==> src/rtl/xif_copro_issue_queue.sv <==
// XIF coprocessor issue/commit front end: decodes offloaded instructions, queues them in
// program order with their operands, and dispatches each once the core commits it.
module xif_copro_issue_queue #(
   parameter int unsigned DEPTH      = 4,
   parameter int unsigned ID_WIDTH   = 4,
   parameter int unsigned XLEN       = 32,
   parameter bit          ENABLE_ROT = 1'b1
) (
   input  logic                        clk_i,
   input  logic                        rst_ni,
   input  logic                        issue_valid_i,
   output logic                        issue_ready_o,
   input  logic [31:0]                 issue_instr_i,
   input  logic [ID_WIDTH-1:0]         issue_id_i,
   input  logic [1:0][XLEN-1:0]        issue_rs_i,
   input  logic [1:0]                  issue_rs_valid_i,
   output logic                        issue_accept_o,
   output logic                        issue_writeback_o,
   input  logic                        commit_valid_i,
   input  logic [ID_WIDTH-1:0]         commit_id_i,
   input  logic                        commit_kill_i,
   output logic                        ex_valid_o,
   input  logic                        ex_ready_i,
   output logic [1:0]                  ex_op_o,
   output logic [ID_WIDTH-1:0]         ex_id_o,
   output logic [XLEN-1:0]             ex_rs1_o,
   output logic [XLEN-1:0]             ex_rs2_o,
   output logic [$clog2(DEPTH):0]      count_o
);

   localparam int unsigned PW = $clog2(DEPTH);
   localparam int unsigned CW = PW + 1;

   localparam logic [6:0] OPCODE_CUSTOM0 = 7'b0001011;
   localparam logic [1:0] OP_BITREV      = 2'd0;
   localparam logic [1:0] OP_ROTRIGHT    = 2'd1;
   localparam logic [1:0] OP_ROTLEFT     = 2'd2;

   typedef enum logic [1:0] {
      E_FREE      = 2'd0,
      E_PENDING   = 2'd1,
      E_COMMITTED = 2'd2,
      E_KILLED    = 2'd3
   } entry_state_e;

   entry_state_e            state_q [DEPTH];
   logic [1:0]              op_q    [DEPTH];
   logic [ID_WIDTH-1:0]     id_q    [DEPTH];
   logic [XLEN-1:0]         rs1_q   [DEPTH];
   logic [XLEN-1:0]         rs2_q   [DEPTH];
   logic [PW-1:0]           head_q, tail_q, cptr_q;
   logic [CW-1:0]           count_q;

   logic                    dec_legal, dec_need_rs2;
   logic [1:0]              dec_op;
   logic                    full, issue_hs, has_pending;
   logic                    commit_old, commit_new, head_free;
   entry_state_e            commit_state;

   // Register/immediate fields are irrelevant to these ops.
   logic unused_instr_bits;
   assign unused_instr_bits = ^{issue_instr_i[24:15], issue_instr_i[11:7]};

   always_comb begin
      dec_legal    = 1'b0;
      dec_need_rs2 = 1'b0;
      dec_op       = OP_BITREV;
      if (issue_instr_i[6:0] == OPCODE_CUSTOM0 && issue_instr_i[14:12] == 3'b000) begin
         case (issue_instr_i[31:25])
            7'h00: begin
               dec_legal = 1'b1;
               dec_op    = OP_BITREV;
            end
            7'h01: begin
               dec_legal    = ENABLE_ROT;
               dec_need_rs2 = 1'b1;
               dec_op       = OP_ROTRIGHT;
            end
            7'h02: begin
               dec_legal    = ENABLE_ROT;
               dec_need_rs2 = 1'b1;
               dec_op       = OP_ROTLEFT;
            end
            default: dec_legal = 1'b0;
         endcase
      end
   end

   // Full blocks issue even when the head frees in the same cycle.
   assign full              = (count_q == CW'(DEPTH));
   assign issue_accept_o    = dec_legal;
   assign issue_writeback_o = dec_legal;
   assign issue_ready_o     = !dec_legal ||
                              (!full && issue_rs_valid_i[0] && (!dec_need_rs2 || issue_rs_valid_i[1]));
   assign issue_hs          = issue_valid_i && dec_legal && issue_ready_o;

   // Pending entries live in [cptr, tail); with none pending cptr == tail, so a
   // commit for the instruction being issued right now lands on the new entry.
   assign has_pending  = (state_q[cptr_q] == E_PENDING);
   assign commit_old   = commit_valid_i && has_pending && (id_q[cptr_q] == commit_id_i);
   assign commit_new   = commit_valid_i && !has_pending && issue_hs && (issue_id_i == commit_id_i);
   assign commit_state = commit_kill_i ? E_KILLED : E_COMMITTED;

   assign ex_valid_o = (state_q[head_q] == E_COMMITTED);
   assign head_free  = (ex_valid_o && ex_ready_i) || (state_q[head_q] == E_KILLED);
   assign ex_op_o    = op_q[head_q];
   assign ex_id_o    = id_q[head_q];
   assign ex_rs1_o   = rs1_q[head_q];
   assign ex_rs2_o   = rs2_q[head_q];
   assign count_o    = count_q;

   always_ff @(posedge clk_i or negedge rst_ni) begin
      if (!rst_ni) begin
         for (int i = 0; i < DEPTH; i++) begin
            state_q[i] <= E_FREE;
            op_q[i]    <= '0;
            id_q[i]    <= '0;
            rs1_q[i]   <= '0;
            rs2_q[i]   <= '0;
         end
         head_q  <= '0;
         tail_q  <= '0;
         cptr_q  <= '0;
         count_q <= '0;
      end else begin
         if (issue_hs) begin
            op_q[tail_q]    <= dec_op;
            id_q[tail_q]    <= issue_id_i;
            rs1_q[tail_q]   <= issue_rs_i[0];
            rs2_q[tail_q]   <= issue_rs_i[1];
            state_q[tail_q] <= commit_new ? commit_state : E_PENDING;
            tail_q          <= tail_q + 1'b1;
         end
         if (commit_old) begin
            state_q[cptr_q] <= commit_state;
         end
         if (commit_old || commit_new) begin
            cptr_q <= cptr_q + 1'b1;
         end
         // Head never aliases tail or cptr here: enqueue needs !full, cptr entries are PENDING.
         if (head_free) begin
            state_q[head_q] <= E_FREE;
            head_q          <= head_q + 1'b1;
         end
         case ({issue_hs, head_free})
            2'b10:   count_q <= count_q + 1'b1;
            2'b01:   count_q <= count_q - 1'b1;
            default: count_q <= count_q;
         endcase
      end
   end

endmodule

==> config.mk <==
export PLATFORM = ihp-sg13g2
export DESIGN_NAME = xif_copro_issue_queue
export DESIGN_NICKNAME = d
export VERILOG_FILES = /design/src/rtl/xif_copro_issue_queue.sv
export SDC_FILE = /design/constraint.sdc
export NUM_CORES = 1
export LEC_CHECK = 0
export BUFFER_PORTS_ARGS = -buffer_cell sg13g2_buf_2
export CAP_MARGIN = 20
export CORE_MARGIN = 25
export CORE_UTILIZATION = 45
export CTS_BUF_LIST = sg13g2_buf_8 sg13g2_buf_16
export DETAILED_ROUTE_END_ITERATION = 7
export GPL_ROUTABILITY_DRIVEN = 0
export HOLD_SLACK_MARGIN = 0.02
export PLACE_DENSITY = 0.66
export SLEW_MARGIN = 20
export SYNTH_ARGS = -nofsm -noshare
export SYNTH_HDL_FRONTEND = slang
export SYNTH_SLANG_ARGS = --single-unit
==> constraint.sdc <==
create_clock -name clk_i -period 2.3 [get_ports clk_i]
set_clock_uncertainty 0.05 [all_clocks]
set_input_delay 0.23 -clock clk_i [delete_from_list [all_inputs] [get_ports clk_i]]
set_output_delay 0.23 -clock clk_i [all_outputs]
set_load 0.01 [all_outputs]
Yosys cells after proc, flatten, opt, wreduce, memory -nomap -nowiden
Index checks and enable logic that the tools add are counted.
{ "word_totals": {"ff_bits": 297, "elab_cells": 127} }
{ "classes": {"addsub": 5, "magnitude_cmp": 6, "n_eq_ne": 11, "n_mux": 49, "bitwise": 5, "n_reduce_logical": 27} }
{ "op_table": {"columns": ["cell", "count"], "rows": [
  ["$bwmux W128", 2],
  ["$mux W32", 5],
  ["$bmux W32 S2", 2],
  ["$demux W32 S2", 1],
  ["$bwmux W8", 3],
  ["$mux W8", 3],
  ["$mux W2", 11],
  ["$mux W4", 5],
  ["$bmux W4 S2", 2],
  ["$bwmux W16", 1],
  ["$logic_and A1 B1 Y1", 14],
  ["$bmux W2 S2", 3],
  ["$demux W2 S2", 3],
  ["$ge A3 B3 Y1 const B", 3],
  ["$lt A3 B1 Y1 const B", 3],
  ["$not A2 Y3", 3],
  ["$and A8 B8 Y8", 1],
  ["$demux W4 S2", 1],
  ["$eq A4 B4 Y1", 2],
  ["$not A8 Y8", 1],
  ["$eq A7 B1 Y1 const B", 1],
  ["$eq A7 B2 Y1 const B", 1],
  ["$eq A7 B4 Y1 const B", 1],
  ["$logic_not A7 Y1", 1],
  ["other kinds (15)", 30]
]} }

Logic depth before layout (Yosys ltp)
Gate-level depths: netlist of the first run.
{ "logic_depth": {"word_depth": 18, "ltp_mapped": 10, "mapped_depth_nobuf": 6} }

Worst setup path after synthesis of the first run
No wires, ideal clock.
{ "synth_path": {"kind": "input to register", "from": "input issue_instr_i[0]", "to": "register id_q[5] (netlist bit)", "t_arrival_ps": 1250, "t_required_ps": 2128, "setup_slack_ps": 879, "cell_stages": 9, "path_buffers": 4, "cell_sequence": "nor2b_1 > and4_1 > nand4_1 > buf_4 > nor3_2 > buf_2 > buf_8 > buf_8 > mux2_1"} }
{ "synth_via": {"elab_chain_len": 8, "word_cells_on_any_way": 11} }
{ "synth_rtl": {"columns": ["item", "line", "source"], "rows": [
  ["start, declared", "13", "input logic [31:0] issue_instr_i,"],
  ["$eq A7 B4 Y1 (*)", "68", "if (issue_instr_i[6:0] == OPCODE_CUSTOM0 && issue_instr_i[14:12] == 3'b000) begin"],
  ["$logic_and A1 B1 Y1 (*)", "68", null],
  ["$mux W1", "68", null],
  ["$logic_not A1 Y1", "94", "(!full && issue_rs_valid_i[0] && (!dec_need_rs2 || issue_rs_valid_i[1]));"],
  ["$logic_or A1 B1 Y1", "94", null],
  ["$logic_and A1 B1 Y1", "94", null],
  ["$logic_or A1 B1 Y1", "93", "assign issue_ready_o = !dec_legal ||"],
  ["$logic_and A1 B1 Y1 (*)", "95", "assign issue_hs = issue_valid_i && dec_legal && issue_ready_o;"],
  ["end signal, assigned by index", "128", "id_q[tail_q] <= issue_id_i;"],
  ["end, declared", "48", "logic [ID_WIDTH-1:0] id_q [DEPTH];"]
]} }
Mark *: on every way between the ends. The rest lies on a longest branch, timed or not.
A chain may end at the register's enable or synchronous reset.

Worst setup path after layout of the first run
{ "layout_path": {"from": "register head_q[1]", "to": "output ex_id_o[0]"} }
{ "layout_via": {"elab_chain_len": 4} }
{ "layout_rtl": {"columns": ["item", "line", "source"], "rows": [
  ["start, declared", "51", "logic [PW-1:0] head_q, tail_q, cptr_q;"],
  ["start signal, assigned", "143", "head_q <= head_q + 1'b1;"],
  ["$not A2 Y3 (implied by the code)", "107", "assign ex_id_o = id_q[head_q];"],
  ["$bmux W4 S2", "107", null],
  ["$mux W4 (implied by the code) (2 in series)", "107", null],
  ["end, declared", "25", "output logic [ID_WIDTH-1:0] ex_id_o,"]
]} }
No other way between the ends. The select of a mux whose other input is x is not followed.

==> impl_summary.md, run 1 <==
Die
The floorplan die width is 284.3 um. The floorplan step defined a die boundary enclosing 80,830 sq um. The starting utilization of the core area is 45.83%. The initialized floorplan defines 61 standard-cell rows. The area of the placeable core is 53,900 sq um. The height of the chip is 284.3 um. The top-level port count is 189. During tapcell insertion the tool placed 0 well taps.

Drt
The total wirelength of the detailed-routed design is 45,330 um. After detailed routing, the average wire length per cell comes to 39.14 um. Using the TritonRoute via totals, the vias-per-cell ratio works out to 6.722. The number of nets with antenna violations after detailed routing is 0.

The first TritonRoute pass finished after 4 iterations. The first routing iteration left 269 violations. The remaining routing DRC violations is 0. The total via count after detailed routing is 7,784.

Worst setup path
The depth of the worst register-to-register path is 7. The nature of the critical path startpoint is a register. Data on the critical path is required at its endpoint by 2.02 ns. The terminus of the critical flop-to-flop path is rs2_q[83]$_DFFE_PN0P_. The startpoint-to-endpoint class of the critical path is reg -> out. Along the worst path, the maximum fanout reaches 8.

The worst register-to-register path has a setup slack of 0.47 ns. The startpoint identified for the worst register-to-register timing path is count_o[1]$_DFFE_PN0P_. The critical path data arrival time is 1.67 ns.

The worst setup path is captured at an output pin.

Worst hold path
The path class of the tightest hold or removal check is in -> reg. The hold path startpoint is issue_rs_i[3]. The path with the worst hold slack has its endpoint at rs1_q[3]$_DFFE_PN0P_. The worst hold path depth is 2.

Global route
The first-pass GRT wire length is 68,850 um. The overall global routing resource usage is 7.364%. Entering global routing, the biggest net connects 9 pins. The initial antenna violation count is 0. The number of global-route vias before repair came to 9,067.

Summed over all layers, the global routing overflow is 0.

Placed design
The number of placed instances, taps included, is 1,107. The count of buffers added on input and output ports is 173. The detailed-placement wirelength estimate is 34,400 um. Before CTS, the worst setup slack after placement is 0.4123 ns.

Clocking
The number of gates resized after CTS was 0. The TritonCTS clock tree is done. TritonCTS created 47 clock buffers. After clock tree synthesis, the clock-pin slew on the worst setup and hold paths is 0.03 ns. The CTS sink count is 297. Buffers added to address setup during post-CTS repair amount to 0. The CTS root buffer is sg13g2_buf_8.

The maximum count of clock buffers along a single path is 3. CTS built an H-tree with a depth of 3. The number of hold buffers added after CTS was 0. The clock latency of the later-clocked register in the worst-skew pair is 0.30 ns.

Logic synthesis
The biggest area consumer among synthesized cells is sg13g2_dfrbpq_1. The share of the Yosys chip area taken by registers is 58.90%. In this run the cell area of the synthesized design comes to 24,700 sq um. The count of warnings emitted by yosys is 1. In this run the biggest area consumer among cell types represents 58.90% of the synthesized area. The synthesized netlist cell count is 861. The number of nets handed over by synthesis was 973. In this run the mean area of a mapped cell was 28.69 sq um.

Yosys attributes the largest share of cell area to sg13g2_dfrbpq_1 59%, sg13g2_mux2_1 20%, sg13g2_mux4_1 12%, sg13g2_buf_4 1.0%, sg13g2_xnor2_1 0.88%. Synthesis inferred 297 register bits. Synthesis instantiated 32 different standard cells from the library.

Final layout
The area taken by multi-input logic gates is 9331 sq um. The final layout contains 1,268 nets. The count of cells in the finished layout, fillers not included, comes to 1,158.

Relative to the synthesized area, the layout overhead comes to 16.06%. The post-layout utilization of the core is 53.19%. Summing all flip-flop and latch instances after layout gives 14,550 sq um. The proportion of layout cells with a drive suffix above 1 is 22.11%. 0 antenna diodes ended up in the layout. The layout filler cell count is 2,738.

Job
Max-cap violations in this run came to 0.

STA
The highest attainable clock frequency is 514.0 MHz. The max-fanout violation count is 0. Setup repair after global routing left no endpoint under its margin. The number of max-slew violations in the final report is 0. After layout, the worst path uses 84.58% of the clock period. For the final routed database, the setup TNS stands at 0 ns. The clock period minus final worst setup slack is 1.945 ns. For the pin with the worst max-slew slack, the measured transition is 0.3755 ns. The hold violation count in the final report is 0. The worst slew slack as a fraction of its limit is 85.02%. Setup violations remaining at the end of the flow were counted as 0. The smallest setup slack after layout is 0.3546 ns.

Power
Dividing total power by cell area gives a power density of 433.3 nW/um^2. The leakage power is 1787 nW. The maximum VDD drop is 12.51 mV.

Status
The flow ran to the end, and the final reports show no timing, DRC or antenna violations.
-- worst max-delay path, stage by stage (launching register included) --
cell             delay [ns]
sg13g2_dfrbpq_1        0.38
sg13g2_buf_2           0.23
sg13g2_buf_2           0.16
sg13g2_buf_2           0.19
sg13g2_mux4_1          0.29
sg13g2_buf_2           0.10
-- worst max path at each step --
stage | from | endpoint | slack (ns) | cells after the start
floorplan | issue_instr_i[0] | id_q[5]$_DFFE_PN0P_ | 0.88 | 9
global placement | issue_instr_i[0] | rs1_q[16]$_DFFE_PN0P_ | 0.43 | 8
detailed placement | issue_instr_i[0] | rs2_q[83]$_DFFE_PN0P_ | 0.41 | 9
CTS | head_q[1]$_DFFE_PN0P_ | ex_rs1_o[23] | 0.30 | 4
global route | head_q[1]$_DFFE_PN0P_ | ex_rs2_o[10] | 0.24 | 5
finish | head_q[1]$_DFFE_PN0P_ | ex_id_o[0] | 0.35 | 5
-- area by class of cell --
type | instances | share of cell area [%]
flip-flops and latches | 297 | 50.75
multi-input cells | 492 | 32.55
repair buffers | 312 | 9.341
clock buffers | 50 | 7.227
inverters | 6 | 0.1139
clock inverters | 1 | 0.01899
-- cells in the mapped netlist --
cell type / number
sg13g2_a21o_1: 1
sg13g2_a21oi_1: 7
sg13g2_a21oi_2: 1
sg13g2_a221oi_1: 5
sg13g2_a22oi_1: 1
sg13g2_and2_1: 4
sg13g2_and3_1: 2
sg13g2_and4_1: 2
sg13g2_buf_1: 18
sg13g2_buf_2: 22
sg13g2_buf_4: 17
sg13g2_buf_8: 9
sg13g2_dfrbpq_1: 297
sg13g2_inv_1: 6
sg13g2_mux2_1: 278
sg13g2_mux4_1: 75
sg13g2_nand2_1: 24
sg13g2_nand2b_1: 6
sg13g2_nand3_1: 7
sg13g2_nand3b_1: 3
sg13g2_nand4_1: 9
sg13g2_nor2_1: 10
sg13g2_nor2b_1: 11
sg13g2_nor3_1: 5
sg13g2_nor3_2: 4
sg13g2_nor4_1: 3
sg13g2_nor4_2: 1
sg13g2_o21ai_1: 12
sg13g2_or2_1: 2
sg13g2_or3_1: 2
sg13g2_xnor2_1: 15
sg13g2_xor2_1: 2
-- per-layer routing --
layer   wire length (um)  vias to the layer above  GRT usage, %
Metal2             23100                     3617         16.87
Metal3             21760                       50         12.80
Metal5                 0                        -             0
Metal4               461                        0        0.1690
Metal1                 -                     4117             -
-- per-stage QoR --
| step | hold slack, ns | power, mW | cell area, sq um |
|---|---|---|---|
| 6_report | 0.08779 | 12.42 | 28670 |
| 5_1_grt | 0.05071 | 12.72 | 28670 |
| 4_1_cts | 0.05710 | 12.48 | 28670 |
| 3_5_place_dp | 0.2302 | 8.121 | 26590 |
| 3_3_place_gp | 0.2236 | 8.113 | 26590 |
| 2_1_floorplan | 0.2122 | 7.768 | 24700 |
-- sequential cells by signal (all words and copies together), names as in the netlist --
name	flops
id_q	16
op_q	8
head_q	2
tail_q	2
state_q	8
rs1_q	128
count_o	3
rs2_q	128
cptr_q	2
-- cell families after synthesis --
| group | synth area share (%) |
|---|---|
| AO/OA/AOI/OAI | 1.146 |
| flip-flops | 58.90 |
| AND/OR/NAND/NOR | 3.643 |
| XOR/XNOR | 0.9989 |
| buffers and inverters | 3.327 |
| multiplexers | 31.99 |
-- layout by cell type, fill, tap and decap left out, types with 3 or more instances in the layout --
master / instances
sg13g2_a21oi_1: 7
sg13g2_a221oi_1: 5
sg13g2_and2_1: 4
sg13g2_buf_1: 112
sg13g2_buf_16: 41
sg13g2_buf_2: 194
sg13g2_buf_4: 4
sg13g2_buf_8: 11
sg13g2_dfrbpq_1: 297
sg13g2_inv_1: 7
sg13g2_mux2_1: 278
sg13g2_mux4_1: 75
sg13g2_nand2_1: 24
sg13g2_nand2b_1: 6
sg13g2_nand3_1: 7
sg13g2_nand3b_1: 3
sg13g2_nand4_1: 9
sg13g2_nor2_1: 10
sg13g2_nor2b_1: 11
sg13g2_nor3_1: 5
sg13g2_nor3_2: 4
sg13g2_nor4_1: 3
sg13g2_o21ai_1: 12
sg13g2_xnor2_1: 15
-- report_power, final --
part / internal (mW) / switching (mW)
Clock: 2.87 / 1.50
Combinational: 0.543 / 0.408
Sequential: 7.05 / 0.0468
Power figures use the tool's default switching activity.
==> inputs of run 2 (changes only) <==
- ABC_AREA: not set -> 1
- clock period: 2.3 -> 1.95 ns (I/O delays scaled with it)
==> impl_summary.md, run 2 <==
Status
Run status: complete, no violations (unchanged).

Worst setup path
The terminus of the critical flop-to-flop path is count_o[0]$_DFFE_PN0P_ (was rs2_q[83]$_DFFE_PN0P_). The setup slack on the worst flop-to-flop path is 0.30 ns (was 0.47 ns). The required time reported for the critical path endpoint was 1.70 ns (was 2.02 ns). The critical path data arrival time was 1.54 ns (was 1.67 ns). The depth of the worst register-to-register path was 10 (was 7). The nature of the critical path startpoint is a register (unchanged). The startpoint of the most critical register-to-register path was head_q[0]$_DFFE_PN0P_ (was count_o[1]$_DFFE_PN0P_). The sort of element at the end of the critical path is an output pin (unchanged). The startpoint-to-endpoint class of the critical path is reg -> out (unchanged). The maximum fanout along the worst path is 8 (unchanged).

Global route
The Metal4 track demand over resource in global routing is 0.02122% (was 0.1690%). The global routing usage on Metal3 is 13.71% (was 12.80%). The overall global routing resource usage is 8.209% (was 7.364%). The maximum number of pins on one net before global-route repair came to 9 (unchanged). The Metal2 usage is 19.68% (was 16.87%).

The number of global-route vias before repair was 11,695 (was 9,067). The initial antenna violation count is 0 (unchanged). The first-pass GRT wire length was 79,330 um (was 68,850 um). The global routing's busiest layer is Metal2 (unchanged). The leftover overflow at the end of global routing was 0 (unchanged).

Die
The top-level port count is 189 (unchanged). The number of placement rows was 61 (unchanged). The starting utilization of the core area came to 45.69% (was 45.83%). The floorplan die width is 283.4 um (was 284.3 um). The height of the chip is 283.4 um (was 284.3 um).

The die area is 80,340 sq um (was 80,830 sq um). The number of well taps is 0 (unchanged). The area of the placeable core came to 53,680 sq um (was 53,900 sq um).

Drt
The number of DRC markers in iteration 0 was 539 (was 269). The number of optimization iterations in the first detailed-route pass is 4 (unchanged). The number of nets with antenna violations after detailed routing came to 0 (unchanged). The total wirelength of the detailed-routed design is 51,360 um (was 45,330 um).

The remaining routing DRC violations was 0 (unchanged). The vias per cell is 6.283 (was 6.722). The total via count after detailed routing was 11,310 (was 7,784). The wire length on Metal4 is 1045 um (was 461 um). The length of routed Metal3 wiring is 23,450 um (was 21,760 um). The wire length on Metal2 is 26,860 um (was 23,100 um). The post-detailed-route wirelength per cell is 28.53 um (was 39.14 um).

STA
Dividing the final minimum period by the clock period gives 91.63%. The transition time at the pin with the least slew margin was 0.2570 ns (was 0.3755 ns). The number of max-slew violations in the final report was 0 (unchanged). Setup repair after global routing missed its margin: false (unchanged).

The worst slew slack as a fraction of its limit is 89.75% (was 85.02%). The worst hold slack came to 0.07125 ns (was 0.08779 ns). The hold violation count in the final report came to 0 (unchanged). The clock period minus final worst setup slack is 1.787 ns. The final setup violation count is 0 (unchanged). The final setup TNS is 0 ns (unchanged).

The max-fanout violation count is 0 (unchanged). Based on the critical path, the design can be clocked at up to 559.6 MHz.

Logic synthesis
The portion of synthesized cell area occupied by the leading cell type is 59.34% (was 58.90%). The xor/xnor cell area share of the yosys netlist is 0.6512% (was 0.9989%). The post-synth net total is 1,571 (was 973). The biggest area consumer among synthesized cells was sg13g2_dfrbpq_1 (unchanged). The combined area of all synthesized cells came to 24,520 sq um (was 24,700 sq um). The mux share of post-synthesis cell area is 0% (was 31.99%). The compound-cell area share of the yosys netlist came to 17.66% (was 1.146%). The number of different library cells in the post-synthesis netlist came to 29 (was 32). The largest family of logic cells by synthesized area was compound AO/OA/AOI/OAI gates (was multiplexers).

The number of synthesized register bits is 297 (unchanged). The synthesized netlist cell count is 1,459 (was 861). The count of warnings emitted by yosys is 1 (unchanged). Synth top cells by count: 410 x sg13g2_nand2_1, 297 x sg13g2_dfrbpq_1, 297 x sg13g2_o21ai_1 (was 297 x sg13g2_dfrbpq_1, 278 x sg13g2_mux2_1, 75 x sg13g2_mux4_1).

The most numerous cell in the Yosys netlist was sg13g2_nand2_1 (was sg13g2_dfrbpq_1). The leading register cell type out of synthesis is sg13g2_dfrbpq_1 (unchanged). Most area-consuming cells after synthesis: sg13g2_dfrbpq_1 59%, sg13g2_nand2_1 12%, sg13g2_o21ai_1 11%, sg13g2_a22oi_1 6.3%, sg13g2_inv_1 2.3% (was sg13g2_dfrbpq_1 59%, sg13g2_mux2_1 20%, sg13g2_mux4_1 12%, sg13g2_buf_4 1.0%, sg13g2_xnor2_1 0.88%). The share of synthesized area occupied by flip-flops and latches is 59.34% (was 58.90%). The simple-gate area share of the yosys netlist came to 15.38% (was 3.643%).

The average size of a mapped cell came to 16.81 sq um (was 28.69 sq um).

Placed design
The total of buffers placed on input and output ports is 173 (unchanged). The detailed-placement wirelength estimate was 39,250 um (was 34,400 um). The total placed cells including tap cells was 1,749 (was 1,107).

Final layout
The proportion of layout cells with a drive suffix above 1 came to 16.39% (was 22.11%). The layout overhead on the synthesized area is 17.84% (was 16.06%). The final net count came to 1,910 (was 1,268). The number of antenna diodes is 0 (unchanged). The count of placed standard cells in the final layout, fillers left out is 1,800 (was 1,158).

Top flop regs: rs1_q x128, rs2_q x128, id_q x16 (unchanged). Top library cells by usage in the layout, fill and taps aside: 410 x sg13g2_nand2_1, 297 x sg13g2_o21ai_1, 297 x sg13g2_dfrbpq_1, 206 x sg13g2_buf_2, 162 x sg13g2_buf_1 (was 297 x sg13g2_dfrbpq_1, 278 x sg13g2_mux2_1, 194 x sg13g2_buf_2, 112 x sg13g2_buf_1, 75 x sg13g2_mux4_1). The most common cell after layout, fill and taps aside was sg13g2_nand2_1 (was sg13g2_dfrbpq_1). The post-layout utilization of the core was 53.83% (was 53.19%).

Clocking
The number of levels in the clock H-tree came to 3 (unchanged). The total clock buffers created by CTS came to 47 (unchanged). The clock latency of the later-clocked register in the worst-skew pair is 0.30 ns (about the same). The CTS clock-pin slew for the worst setup and hold paths is 0.03 ns (about the same). The hold-fix buffer count after cts was 0 (unchanged).

The maximum count of clock buffers along a single path came to 3 (unchanged). The TritonCTS clock tree was done (unchanged). The CTS root buffer was sg13g2_buf_8 (unchanged). The CTS sink count came to 297 (unchanged).

Worst hold path
The worst hold path depth is 3 (was 2). The end of the worst hold path was rs1_q[93]$_DFFE_PN0P_ (was rs1_q[3]$_DFFE_PN0P_). The class of the most critical hold timing path is in -> reg (unchanged). The hold path startpoint is issue_rs_i[29] (was issue_rs_i[3]).

Job
The count of max-cap constraint violations is 0 (unchanged).

Power
The power per cell area is 472.6 nW/um^2 (was 433.3 nW/um^2). The maximum VDD drop is 12.08 mV (was 12.51 mV). The leakage power is 1728 nW (was 1787 nW).
[run 2: changes by cell type after synthesis, moves of 22 or more]
cell            previous run  this run
sg13g2_a22oi_1             1       143
sg13g2_inv_1               6       103
sg13g2_mux2_1            278         0
sg13g2_mux4_1             75         0
sg13g2_nand2_1            24       410
sg13g2_nor2_1             10        32
sg13g2_o21ai_1            12       297
[run 2: kinds of logic after synthesis]
kind of cell           after synthesis
AND/OR/NAND/NOR                    499
buffers and inverters              204
XOR/XNOR                            11
flip-flops                         297
AO/OA/AOI/OAI                      448
[run 2: metrics by stage]
step / cell area (sq um) / setup WS [ns] / power (mW)
floorplan: 24520 / 0.5313 / 8.373
detailed placement: 26780 / 0.1120 / 8.567
CTS: 28870 / 0.03298 / 13.69
global route: 28900 / 0.01049 / 13.93
finish: 28900 / 0.1631 / 13.66
global placement: 26760 / 0.2220 / 8.564
[run 2: worst max-delay path by stage]
| stage | cells after the start | to | from | slack (ns) |
|---|---|---|---|---|
| after global placement | 12 | rs1_q[124]$_DFFE_PN0P_ | issue_instr_i[30] | 0.22 |
| final | 7 | ex_rs2_o[5] | head_q[0]$_DFFE_PN0P_ | 0.16 |
| after floorplan | 12 | op_q[5]$_DFFE_PN0P_ | issue_instr_i[30] | 0.53 |
| after global routing | 7 | ex_rs2_o[11] | head_q[0]$_DFFE_PN0P_ | 0.01 |
| after CTS | 8 | ex_op_o[1] | head_q[0]$_DFFE_PN0P_ | 0.03 |
| after detailed placement | 13 | rs1_q[124]$_DFFE_PN0P_ | issue_instr_i[30] | 0.11 |
[run 2: cell type report]
class	instances	area, sq um
Fill cell	2939	24780
Sequential cell	297	14550
Multi-Input combinational cell	958	8265
Timing Repair Buffer	389	3422
Clock buffer	50	2072
Inverter	105	584.2
Clock inverter	1	5.443
[run 2: what timing repair did]
action / CTS / global route
cloned: 0 / 0
setup buffers: 0 / 0
hold endpoints to repair: 0 / 0
gates resized for setup: 6 / 14
endpoints found under the setup margin: 26 / 48
[run 2: power breakdown]
part	internal, mW	total, mW	switching [mW]
registers	8.24	8.24	0
clock network	3.38	5.16	1.77
logic	0.0840	0.256	0.172
[run 2: critical path: stages, from the launching register on]
cell and delay (ns):
sg13g2_dfrbpq_1 0.20, sg13g2_nor2_1 0.21, sg13g2_buf_4 0.21, sg13g2_buf_2 0.15
sg13g2_buf_1 0.19, sg13g2_a22oi_1 0.11, sg13g2_nand2_1 0.07, sg13g2_buf_2 0.10
[run 2: per-layer routing]
metal	up-vias	part of all wire, %
Metal4	2	2.0
Metal2	5313	52
Metal3	173	46
Metal5	-	0.0019
Metal1	5822	-
==> inputs of run 3 (changes only) <==
- CORE_ASPECT_RATIO: not set -> 0.7
- CTS_BUF_LIST: sg13g2_buf_8 sg13g2_buf_16 -> not set
- HOLD_SLACK_MARGIN: 0.02 -> not set
==> impl_summary.md, run 3 (same netlist as run 2, synthesis figures left out) <==
Drt
The total via count after detailed routing is 11,208 (was 11,310). The highest routed metal layer was Metal4 (was Metal5). The vias per cell is 6.199 (was 6.283). The wire length on Metal2 is 25,470 um (was 26,860 um). The length of routed Metal3 wiring came to 26,020 um (was 23,450 um). The remaining routing DRC violations is 0 (unchanged). The post-detailed-route wirelength per cell came to 28.86 um (was 28.53 um). The number of optimization iterations in the first detailed-route pass came to 5 (was 4). The total wirelength of the detailed-routed design is 52,180 um (was 51,360 um).

The number of DRC markers in iteration 0 was 529 (was 539). The number of nets with antenna violations after detailed routing came to 0 (unchanged). The wire length on Metal4 is 700 um (was 1045 um).

STA
The final setup violation count is 0 (unchanged). The worst slew slack as a fraction of its limit is 90.08% (was 89.75%). The hold violation count in the final report is 0 (unchanged). The final setup TNS is 0 ns (unchanged). Setup repair after global routing missed its margin: false (unchanged). The clock period minus final worst setup slack is 1.766 ns (was 1.787 ns). The smallest setup slack after layout is 0.1837 ns (was 0.1631 ns). The worst hold slack came to 0.1179 ns (was 0.07125 ns). The number of max-slew violations in the final report was 0 (unchanged).

The period utilization is 90.58% (was 91.63%). The max-fanout violation count is 0 (unchanged). The transition time at the pin with the least slew margin is 0.2487 ns (was 0.2570 ns).

The highest attainable clock frequency is 566.1 MHz (was 559.6 MHz).

Die
The number of placement rows is 51 (was 61). The number of well taps came to 0 (unchanged). The floorplan die width is 329.0 um (was 283.4 um). The top-level port count is 189 (unchanged). The starting utilization of the core area came to 45.69% (about the same). The height of the chip is 245.3 um (was 283.4 um).

The area of the placeable core was 53,670 sq um (was 53,680 sq um). The die area came to 80,710 sq um (was 80,340 sq um).

Placed design
The worst slack after detailed placement is 0.009379 ns (was 0.1120 ns). The detailed-placement wirelength estimate is 39,670 um (was 39,250 um). The total placed cells including tap cells was 1,757 (was 1,749).

The total of buffers placed on input and output ports is 173 (unchanged). The post-place instance area is 26,870 sq um (was 26,780 sq um).

Clocking
The total clock buffers created by CTS is 47 (unchanged). The maximum count of clock buffers along a single path is 3 (unchanged). The hold-fix buffer count after cts is 0 (unchanged). The CTS sink count came to 297 (unchanged). The TritonCTS clock tree is done (unchanged). The number of levels in the clock H-tree was 3 (unchanged). The CTS clock-pin slew for the worst setup and hold paths is 0.02 ns (was 0.03 ns).

The clock latency of the later-clocked register in the worst-skew pair is 0.26 ns (was 0.30 ns). The CTS root buffer is sg13g2_buf_16 (was sg13g2_buf_8).

Global route
The overall global routing resource usage is 8.277% (was 8.209%). The number of global-route vias before repair is 11,823 (was 11,695). The maximum number of pins on one net before global-route repair is 9 (unchanged).

The first-pass GRT wire length is 80,320 um (was 79,330 um). The initial antenna violation count came to 0 (unchanged). The leftover overflow at the end of global routing was 0 (unchanged).

Final layout
The post-layout instance area is 29,150 sq um (was 28,900 sq um). The proportion of layout cells with a drive suffix above 1 came to 15.98% (was 16.39%). Top flop regs: rs1_q x128, rs2_q x128, id_q x16 (unchanged). The most common cell after layout, fill and taps aside is sg13g2_nand2_1 (unchanged). Top library cells by usage in the layout, fill and taps aside: 410 x sg13g2_nand2_1, 297 x sg13g2_o21ai_1, 297 x sg13g2_dfrbpq_1, 202 x sg13g2_buf_2, 178 x sg13g2_buf_1 (was 410 x sg13g2_nand2_1, 297 x sg13g2_o21ai_1, 297 x sg13g2_dfrbpq_1, 206 x sg13g2_buf_2, 162 x sg13g2_buf_1). The layout filler cell count came to 2,962 (was 2,939). The post-layout utilization of the core is 54.32% (was 53.83%).

The count of placed standard cells in the final layout, fillers left out is 1,808 (was 1,800). The layout overhead on the synthesized area is 18.88% (was 17.84%). The final net count is 1,918 (was 1,910). The number of antenna diodes was 0 (unchanged).

Worst setup path
The critical path data arrival time is 1.52 ns (was 1.54 ns). The startpoint-to-endpoint class of the critical path is reg -> out (unchanged). The nature of the critical path startpoint is a register (unchanged).

The maximum fanout along the worst path is 8 (unchanged). The sort of element at the end of the critical path is an output pin (unchanged). The required time reported for the critical path endpoint came to 1.70 ns (about the same).

Power
The power per cell area is 482.8 nW/um^2 (was 472.6 nW/um^2). The maximum VDD drop is 10.58 mV (was 12.08 mV). The post-layout total power was 14.08 mW (was 13.66 mW). The leakage power is 1706 nW (was 1728 nW).

Worst hold path
The class of the most critical hold timing path is in -> reg (unchanged).

Job
The count of max-cap constraint violations is 0 (unchanged).

Status
Run status: complete, no violations (unchanged).
-- run 3: final cells by class --
class / count / area, sq um / share of cell area (%)
multi-input cells: 958 / 8268 / 28.36
inverters: 105 / 582.4 / 1.998
repair buffers: 397 / 3480 / 11.94
clock inverters: 1 / 5.443 / 0.01867
flip-flops and latches: 297 / 14550 / 49.91
clock buffers: 50 / 2268 / 7.779
-- run 3: path summary, 6_finish.rpt --
kind / start / slack (ns) / end / depth (start not counted)
max in group asynchronous: rst_ni / 1.01 / rs2_q[20]$_DFFE_PN0P_ / 5
setup reg to reg: count_o[0]$_DFFE_PN0P_ / 0.37 / rs2_q[83]$_DFFE_PN0P_ / 11
hold / removal: issue_rs_i[10] / 0.12 / rs1_q[106]$_DFFE_PN0P_ / 3
setup / recovery: head_q[0]$_DFFE_PN0P_ / 0.18 / ex_rs1_o[18] / 8
min in group asynchronous: rst_ni / 0.34 / rs2_q[75]$_DFFE_PN0P_ / 2
hold reg to reg: rs2_q[56]$_DFFE_PN0P_ / 0.24 / rs2_q[56]$_DFFE_PN0P_ / 2
-- run 3: metal layers --
layer	vias up	global-route usage, %
Metal5	-	0
Metal4	0	0.05748
Metal3	119	15.08
Metal2	5253	18.20
Metal1	5836	-
-- run 3: what timing repair did --
item | CTS | global route
endpoints found under the setup margin | 6 | 16
gates cloned | 0 | 0
resized for setup | 1 | 4
setup buffers | 0 | 0
pin swaps | 0 | 0
-- run 3: worst max-delay path, stage by stage, from the launching register on --
cell and delay, ns:
sg13g2_dfrbpq_1 0.22, sg13g2_inv_1 0.08, sg13g2_nor2_1 0.18, sg13g2_buf_2 0.21, sg13g2_buf_4 0.16, sg13g2_buf_2 0.15, sg13g2_a22oi_1 0.10, sg13g2_nand2_1 0.07
sg13g2_buf_2 0.10
-- run 3: power breakdown --
part | switching, mW | internal (mW)
sequential | 0 | 8.24
combinational | 0.177 | 0.0843
clock | 1.84 | 3.73
total | 2.02 | 12.1
